<file path="config.mk">
export PLATFORM = ihp-sg13g2
export DESIGN_NAME = key_onehot_scanner
export DESIGN_NICKNAME = d
export VERILOG_FILES = /design/src/rtl/kbd_pkg.sv /design/src/rtl/key_debounce.sv /design/src/rtl/key_onehot_scanner.sv
export SDC_FILE = /design/constraint.sdc
export NUM_CORES = 1
export LEC_CHECK = 0
export BUFFER_PORTS_ARGS = -buffer_cell sg13g2_buf_1
export CAP_MARGIN = 25
export CORE_ASPECT_RATIO = 1.25
export CORE_MARGIN = 30
export CORE_UTILIZATION = 50
export DETAILED_ROUTE_END_ITERATION = 16
export GPL_TIMING_DRIVEN = 0
export PLACE_DENSITY = 0.79
export SYNTH_ARGS = -nofsm -noshare
export SYNTH_HDL_FRONTEND = slang
export SYNTH_SLANG_ARGS = --single-unit
</file>
<file path="constraint.sdc">
create_clock -name clk -period 2.7 [get_ports clk]
set_input_delay 0.54 -clock clk [delete_from_list [all_inputs] [get_ports clk]]
set_output_delay 0.54 -clock clk [all_outputs]
set_load 0.03 [all_outputs]
</file>
<file path="src/rtl/kbd_pkg.sv">
// Shared keypad types: key count, scanner FSM states and a one-hot test helper.
package kbd_pkg;

    localparam int N_KEYS = 8;

    typedef enum logic [1:0] {
        IDLE    = 2'd0,
        HELD    = 2'd1,
        LOCKOUT = 2'd2
    } state_e;

    function automatic logic is_onehot(input logic [N_KEYS-1:0] v);
        return (v != '0) && ((v & (v - 1'b1)) == '0);
    endfunction

endpackage

</file>
<file path="src/rtl/key_debounce.sv">
// Two-flop synchroniser plus whole-vector debounce; a new key pattern is accepted only
// after DEBOUNCE_CYCLES consecutive equal synchronised samples.
module key_debounce
    import kbd_pkg::*;
#(
    parameter int NK              = 8,
    parameter int DEBOUNCE_CYCLES = 50000
) (
    input  logic          clk,
    input  logic          rst,
    input  logic [NK-1:0] keys_i,
    output logic [NK-1:0] stable_nxt_o
);

    localparam int CW = $clog2(DEBOUNCE_CYCLES);
    localparam logic [CW-1:0] CNT_MAX = CW'(DEBOUNCE_CYCLES - 1);

    logic [NK-1:0] sync1_q, sync2_q, cand_q, stable_q, stable_d;
    logic [CW-1:0] cnt_q;

    // Exported as the next stable value so the scanner FSM acts on the same edge stable updates.
    always_comb begin
        stable_d = stable_q;
        if (sync2_q == cand_q && cnt_q == CNT_MAX)
            stable_d = cand_q;
    end

    assign stable_nxt_o = stable_d;

    always_ff @(posedge clk or posedge rst) begin
        if (rst) begin
            sync1_q  <= '0;
            sync2_q  <= '0;
            cand_q   <= '0;
            cnt_q    <= '0;
            stable_q <= '0;
        end else begin
            sync1_q  <= keys_i;
            sync2_q  <= sync1_q;
            stable_q <= stable_d;
            if (sync2_q != cand_q) begin
                cand_q <= sync2_q;
                cnt_q  <= '0;
            end else if (cnt_q != CNT_MAX) begin
                cnt_q  <= cnt_q + 1'b1;
            end
        end
    end

endmodule

</file>
<file path="src/rtl/key_onehot_scanner.sv">
// Keypad front end: debounced key vector -> single-key press FSM -> 1-deep valid/ready buffer
// holding a one-hot key code, with multi-key error pulse and sticky overrun flag.
module key_onehot_scanner
    import kbd_pkg::*;
#(
    parameter int DEBOUNCE_CYCLES = 50000
) (
    input  logic              clk,
    input  logic              rst,
    input  logic [N_KEYS-1:0] inKeys,
    input  logic              inReady,
    input  logic              inClrOvr,
    output logic [N_KEYS-1:0] outData,
    output logic              outValid,
    output logic              outHeld,
    output logic              outErrMulti,
    output logic              outOverrun
);

    logic [N_KEYS-1:0] stable;
    logic [N_KEYS-1:0] key_q, data_q;
    state_e            state_q;
    logic              valid_q, held_q, err_q, ovr_q;
    logic              load;

    key_debounce #(
        .NK              (N_KEYS),
        .DEBOUNCE_CYCLES (DEBOUNCE_CYCLES)
    ) u_deb (
        .clk          (clk),
        .rst          (rst),
        .keys_i       (inKeys),
        .stable_nxt_o (stable)
    );

    assign load = (state_q == IDLE) && is_onehot(stable);

    always_ff @(posedge clk or posedge rst) begin
        if (rst) begin
            state_q <= IDLE;
            key_q   <= '0;
            data_q  <= '0;
            valid_q <= 1'b0;
            held_q  <= 1'b0;
            err_q   <= 1'b0;
            ovr_q   <= 1'b0;
        end else begin
            err_q <= 1'b0;
            case (state_q)
                IDLE: begin
                    if (load) begin
                        state_q <= HELD;
                        key_q   <= stable;
                        held_q  <= 1'b1;
                    end else if (stable != '0) begin
                        state_q <= LOCKOUT;
                        err_q   <= 1'b1;
                    end
                end
                HELD: begin
                    if (stable == '0) begin
                        state_q <= IDLE;
                        held_q  <= 1'b0;
                    end else if (stable != key_q) begin
                        state_q <= LOCKOUT;
                        held_q  <= 1'b0;
                        err_q   <= 1'b1;
                    end
                end
                LOCKOUT: begin
                    if (stable == '0)
                        state_q <= IDLE;
                end
                default: begin
                    state_q <= IDLE;
                    held_q  <= 1'b0;
                end
            endcase

            // A load always wins over a consume; overrun only when the old code was never taken.
            if (load) begin
                data_q  <= stable;
                valid_q <= 1'b1;
            end else if (valid_q && inReady) begin
                valid_q <= 1'b0;
            end

            if (load && valid_q && !inReady)
                ovr_q <= 1'b1;
            else if (inClrOvr)
                ovr_q <= 1'b0;
        end
    end

    assign outData     = data_q;
    assign outValid    = valid_q;
    assign outHeld     = held_q;
    assign outErrMulti = err_q;
    assign outOverrun  = ovr_q;

endmodule

</file>
==> results of run 1 <==
[cell type report]
cell class / count / share of cell area (%)
timing repair buffer: 37 / 4.62
clock inverter: 2 / 0.187
clock buffer: 17 / 6.75
sequential: 62 / 52.3
inverter: 8 / 0.750
multi-input combinational: 166 / 33.1
buffer: 13 / 2.34
[final timing paths]
kind	start	to	slack [ns]	cells past startpoint
max	u_deb.cand_q[6]$_DFFE_PP0P_	key_q[3]$_DFFE_PP0P_	0.38	10
min	u_deb.sync1_q[2]$_DFF_PP0_	u_deb.sync2_q[2]$_DFF_PP0_	0.19	0
max reg2reg	u_deb.cand_q[6]$_DFFE_PP0P_	key_q[3]$_DFFE_PP0P_	0.38	10
min reg2reg	u_deb.sync1_q[2]$_DFF_PP0_	u_deb.sync2_q[2]$_DFF_PP0_	0.19	0
max in group asynchronous	rst	u_deb.cnt_q[9]$_DFFE_PP0P_	1.53	5
min in group asynchronous	rst	u_deb.cand_q[1]$_DFFE_PP0P_	0.58	3
[power groups by stage]
stage	sequential [mW]	combinational, mW	clock [mW]
floorplan	1.27	0.0258	0
finish	1.26	0.0388	0.686
global route	1.26	0.0433	0.734
global placement	1.27	0.0329	0
CTS	1.26	0.0395	0.704
detailed placement	1.27	0.0392	0
[layer usage]
layer / vias to the layer above / routed length, um / global-route usage [%]
Metal5: - / 8 / 0
Metal4: 2 / 97 / 0
Metal3: 22 / 3260 / 6.72
Metal2: 823 / 4290 / 10.5
Metal1: 1014 / - / -
[flip-flops by register name, indices dropped and copies added, names as in the netlist]
register,flops
state_q,2
u_deb.sync2_q,8
outValid,1
u_deb.sync1_q,8
outData,1
key_q,7
outOverrun,1
u_deb.cnt_q,16
u_deb.cand_q,8
outErrMulti,1
u_deb.stable_q,8
outHeld,1
[layout by cell type, fill, tap and decap left out, drive strengths merged]
master / instances
buf: 67
dfrbpq: 62
nor2: 22
xor2: 19
mux2: 18
xnor2: 18
nand2: 12
inv: 10
nor4: 9
nand3: 8
a21oi: 7
o21ai: 7
nand4: 7
nor3: 7
nand2b: 6
and2: 6
nor2b: 5
and4: 5
or4: 2
and3: 2
nand3b: 2
or2: 1
a21o: 1
a22oi: 1
a221oi: 1
[logic make-up after synthesis]
kind of cell / share of synthesized area [%]
AND/OR/NAND/NOR: 17.3
multiplexers: 6.36
XOR/XNOR: 10.5
AO/OA/AOI/OAI: 3.21
flip-flops: 59.1
buffers and inverters: 3.50
[metrics by stage]
stage | std cells | power [mW] | cell area [um^2] | setup slack, ns | util [%]
2_1_floorplan | 249 | 1.29 | 5140 | 0.865 | -
3_3_place_gp | 272 | 1.30 | 5300 | 0.513 | 53.6
3_5_place_dp | 286 | 1.31 | 5410 | 0.416 | 54.6
4_1_cts | 305 | 2.00 | 5810 | 0.406 | 58.7
5_1_grt | 305 | 2.03 | 5810 | 0.259 | 58.7
6_report | 305 | 1.98 | 5810 | 0.376 | 58.7
[worst reg2reg max path, delay by kind of cell, from the launching register on]
kind	cells	stage delay (ns)
compound gates	1	0.26
xor+xnor	1	0.13
buf+inv	4	0.66
flops	1	0.25
mux	1	0.22
simple gates	3	0.68
==> impl_metrics.tcl, run 1 <==
set metrics [dict create \
    status "finished with violations" \
    violations "fanout limit" \
    fp.dieW_um 151 \
    p_leak_nw 292 \
    cp-end-kind "flop" \
    diodes 0 \
    critical_path.cell_chain "xor2_1, nor4_1, and4_1, buf_8, buf_1, nor3_2, o21ai_1, buf_8, buf_1, mux2_1" \
    cts-hold-fix-buffers 0 \
    overflow 0 \
    numCtsBuffers 17 \
    clk_pin_slew_worst_paths_ns 0.03 \
    dp_hpwl_um 5890 \
    die_y_um 173 \
    synth_fp_nets 261 \
    wirelength_um 7660 \
    grt_pass1_vias 1860 \
    clk_latency_ns 0.33 \
    tns_ns 0 \
    initial_core_util_pct 51.9 \
    drv_fanout 1 \
    holdWs_ns 0.190 \
    h-tree-depth 4 \
    fillers 487 \
    critical_path.max_fanout 8 \
    fmax_ghz 0.430 \
    setup_violations 0 \
    dr.first_iter.drc_count 68 \
    post-route-period-util_pct 86.1 \
    area_growth_pct 13.1 \
    netlist_instances 249 \
    ioPinCount 24 \
    avgRoutedWirePerCell_um 25.1 \
    tightest_slew_ns 0.370 \
    worst_clock_skew_ns 0.00568 \
    cts_setup_buffers 0 \
    grt_usage_pct 4.23 \
    period_minus_slack_ns 2.32 \
    syn-cell-area_mm2 0.00514 \
    nets 317 \
    first_pass_iters 4 \
    clk_path_buf_depth 2 \
    core_mm2 0.00989 \
    synth_ff_type "dfrbpq_1" \
    rows 29 \
    regArea_mm2 0.00304 \
    p_seq_share_pct 63.4 \
    intPower_mw 1.71 \
    slowest_delay_ns 0.35 \
    yosysWarnings 1 \
    taps 0 \
    cpLargestDelayFamily "simple AND/OR/NAND/NOR gates" \
    crit_type "reg2reg" \
    ant_nets 0 \
    rsz0062_at_grt "false" \
    grt_antenna_before_repair 0 \
    cts_num_sinks 62 \
    place_congestion 0.503 \
    synth_area_leader_cell "dfrbpq_1" \
    arrival_ns 2.53 \
    drive_gt1_share_pct 7.54 \
    grt_pass1_wl_um 12100 \
    vias 1861 \
    swShare_pct 13.6 \
    yosys-top-cells-area "dfrbpq_1 59%, mux2_1 6.4%, xor2_1 5.4%" \
    synth.avg_cell_area_um2 20.6 \
    vias_per_cell 6.10 \
    post-synth-top-count-cell "dfrbpq_1" \
    pwr-share-comb_pct 2.0 \
    ys_ff_latch 62 \
    critPathLaunchType "flop" \
    cp_slowest_cell "nor4_1" \
    drv_cap 0 \
    drc 0 \
    numPortBuffers 23 \
    cp.required_ns 2.91 \
    synth_seq_area_share_pct 59.1 \
    hold_viol_final 0 \
    cts_tree "built" \
    netlist_top_cells_count "62 x dfrbpq_1, 22 x nor2_1, 19 x xor2_1" \
    peakVddDrop_uv 3070 \
    power.switching_mw 0.270 \
    yosysUniqueCellTypes 30 \
    multi_input_area_mm2 0.00192 \
    yosys.area.top_type_share_pct 59.1 \
    clkPwrFrac_pct 34.6 \
    clockRootBuffer "buf_4" \
    slew_viol_final 0 \
    grt_max_degree 17 \
    die_area_mm2 0.0261 \
    post_cts.resized_instances 0 \
    hp-class "reg2reg" \
    powerDensity_mw_per_mm2 341 \
    slew_headroom_pct 85.3 \
    cp_num_buf_inv 4 \
]
(Power assumes the default switching activity.)
==> run 2, diff against run 1 <==
- CORE_ASPECT_RATIO: 1.25 -> 0.5
- PLACE_DENSITY: 0.79 -> 0.8
- SYNTH_HIERARCHICAL: unset -> 1
==> impl_metrics.tcl, run 2 <==
set metrics [dict create \
    vias_per_cell 6.03 \
    synth.avg_cell_area_um2 22.2 \
    arrival_ns 2.76 \
    grt_pass1_vias 1667 \
    dr.first_iter.drc_count 74 \
    period_minus_slack_ns 2.55 \
    overflow 0 \
    placed_area_mm2 0.00498 \
    crit_type "reg2reg" \
    wirelength_um 6770 \
    wl_metal3_um 2700 \
    tns_ns 0 \
    netlist_top_cells_count "62 x dfrbpq_1, 25 x xor2_1, 18 x nor2_1" \
    nets 283 \
    cts-hold-fix-buffers 0 \
    critPathLaunchType "flop" \
    clk_latency_ns 0.32 \
    violations "fanout limit" \
    endpoint "key_q[1]$_DFFE_PP0P_" \
    hp-class "reg2reg" \
    dp_hpwl_um 5030 \
    reg2reg_to "key_q[1]$_DFFE_PP0P_" \
    fillers 441 \
    numCtsBuffers 17 \
    synth_ff_type "dfrbpq_1" \
    slew_viol_final 0 \
    die_y_um 129 \
    worst_clock_skew_ns 0.00365 \
    fmax_ghz 0.391 \
    drive_gt1_share_pct 9.59 \
    post-route-period-util_pct 94.6 \
    status "finished with violations" \
    first_pass_iters 4 \
    metal4WireLength_um 70 \
    avgRoutedWirePerCell_um 25.0 \
    cp-end-kind "flop" \
    diodes 0 \
    numPortBuffers 23 \
    vias 1633 \
    hold_viol_final 0 \
    core_mm2 0.00934 \
    synth_area_leader_cell "dfrbpq_1" \
    fp.dieW_um 198 \
    r2r_cells 13 \
    drt-metal2-wl_um 4000 \
    slowest_delay_ns 0.29 \
    regArea_mm2 0.00304 \
    slew_headroom_pct 88.1 \
    yosysUniqueCellTypes 31 \
    mostFrequentLayoutCell "dfrbpq_1" \
    placedCellCount 248 \
    clk_path_buf_depth 2 \
    multi_input_area_mm2 0.00156 \
    critical_path.max_fanout 7 \
    drv_cap 0 \
    p_leak_nw 284 \
    yosysWarnings 4 \
    h-tree-depth 4 \
    drc 0 \
    postLayoutCellArea_mm2 0.00543 \
    grt_pass1_wl_um 10600 \
    cts_num_sinks 62 \
    ioPinCount 24 \
    netlist_instances 213 \
    rrSetupSlack_ns 0.15 \
    critical_path.cell_chain "and3_1, buf_8, and2_2, nand4_1, nor2_2, buf_8, mux2_1, or4_1, xor2_1, a221oi_1, or4_2, buf_1, mux2_1" \
    grt_antenna_before_repair 0 \
    grt_max_degree 17 \
    rows 18 \
    cts_tree "built" \
    powerDensity_mw_per_mm2 362 \
    synth_fp_nets 225 \
    r2r_start "u_deb/cnt_q[0]$_DFFE_PP0P_" \
    cp-startpoint "u_deb/cnt_q[0]$_DFFE_PP0P_" \
    stdcell_count 271 \
    post-synth-top-count-cell "dfrbpq_1" \
    setup_violations 0 \
    die_area_mm2 0.0254 \
    yosys-top-cells-area "dfrbpq_1 64%, xor2_1 7.7%, mux2_1 6.1%" \
    layout_common_cells "62 x dfrbpq_1, 48 x buf_1, 25 x xor2_1, 18 x nor2_1, 18 x buf_8" \
    cp.required_ns 2.90 \
    synth_seq_area_share_pct 64.2 \
    taps 0 \
    yosys.area.top_type_share_pct 64.2 \
    drv_fanout 1 \
    clockRootBuffer "buf_4" \
    ant_nets 0 \
    regMostFlops "u_deb/cnt_q" \
    ys_ff_latch 62 \
    clk_pin_slew_worst_paths_ns 0.03 \
    place_congestion 0.505 \
    area_growth_pct 14.9 \
    largest_reg_flops 16 \
    initial_core_util_pct 50.6 \
    cp_slowest_cell "or4_1" \
    tightest_slew_ns 0.297 \
    grt_usage_pct 3.71 \
    peakVddDrop_uv 2090 \
    syn-cell-area_mm2 0.00473 \
]
[run 2: power breakdown]
part / switching (mW) / internal [mW]
registers: 0.00600 / 1.25
clock network: 0.238 / 0.447
logic: 0.0163 / 0.0106
[run 2: repair_timing]
| action | CTS | global route |
|---|---|---|
| setup buffers | 0 | 4 |
| gates resized for setup | 0 | 1 |
| setup endpoints to repair | 0 | 12 |
[run 2: worst min path at each step]
stage                          startpoint                         end  slack, ns  depth (start not counted)
4_1_cts        u_deb/sync1_q[5]$_DFF_PP0_  u_deb/sync2_q[5]$_DFF_PP0_       0.19                          0
5_1_grt        u_deb/sync1_q[5]$_DFF_PP0_  u_deb/sync2_q[5]$_DFF_PP0_       0.20                          0
3_3_place_gp   u_deb/sync1_q[4]$_DFF_PP0_  u_deb/sync2_q[4]$_DFF_PP0_       0.18                          0
3_5_place_dp   u_deb/sync1_q[5]$_DFF_PP0_  u_deb/sync2_q[5]$_DFF_PP0_       0.18                          0
6_report       u_deb/sync1_q[5]$_DFF_PP0_  u_deb/sync2_q[5]$_DFF_PP0_       0.19                          0
2_1_floorplan  u_deb/sync1_q[0]$_DFF_PP0_  u_deb/sync2_q[0]$_DFF_PP0_       0.18                          0
[run 2: stage by stage]
stage / total power [mW] / hold WS [ns] / utilization [%] / worst slack, ns
after global routing: 2.02 / 0.196 / 58.2 / -0.0483
after CTS: 1.98 / 0.194 / 57.7 / 0.0337
after global placement: 1.29 / 0.185 / 52.4 / 0.0552
final: 1.96 / 0.192 / 58.2 / 0.146
after detailed placement: 1.29 / 0.184 / 53.4 / 0.0509
after floorplan: 1.28 / 0.184 / - / 0.381
[run 2: cell type report]
cell class / instances / share of cell area, %
clock buffers: 17 / 7.21
flip-flops and latches: 62 / 55.9
multi-input cells: 134 / 28.7
plain buffers: 12 / 1.90
repair buffers: 39 / 5.54
clock inverters: 2 / 0.200
inverters: 5 / 0.501
[run 2: layer usage]
| metal | vias to the layer above | track usage (%) | part of all wire [%] |
|---|---|---|---|
| Metal1 | 883 | - | - |
| Metal5 | - | 0 | 0 |
| Metal4 | 0 | 0 | 1.0 |
| Metal3 | 8 | 5.59 | 40 |
| Metal2 | 742 | 9.81 | 59 |
[run 2: cells by family after synthesis]
group	Yosys count	share of synthesized area [%]
buffers and inverters	17	2.76
DFF	62	64.2
and+or+nand+nor	78	15.8
muxes	16	6.14
AOI/OAI and AO/OA	12	2.53
xor gates and xnor gates	28	8.59
[run 2: critical path: cells and delay by family (launching register included)]
kind / cells / cell delay, ns
flip-flops: 1 / 0.22
XOR/XNOR: 1 / 0.13
multiplexers: 2 / 0.41
AO/OA/AOI/OAI: 1 / 0.20
buffers and inverters: 3 / 0.34
AND/OR/NAND/NOR: 6 / 1.13
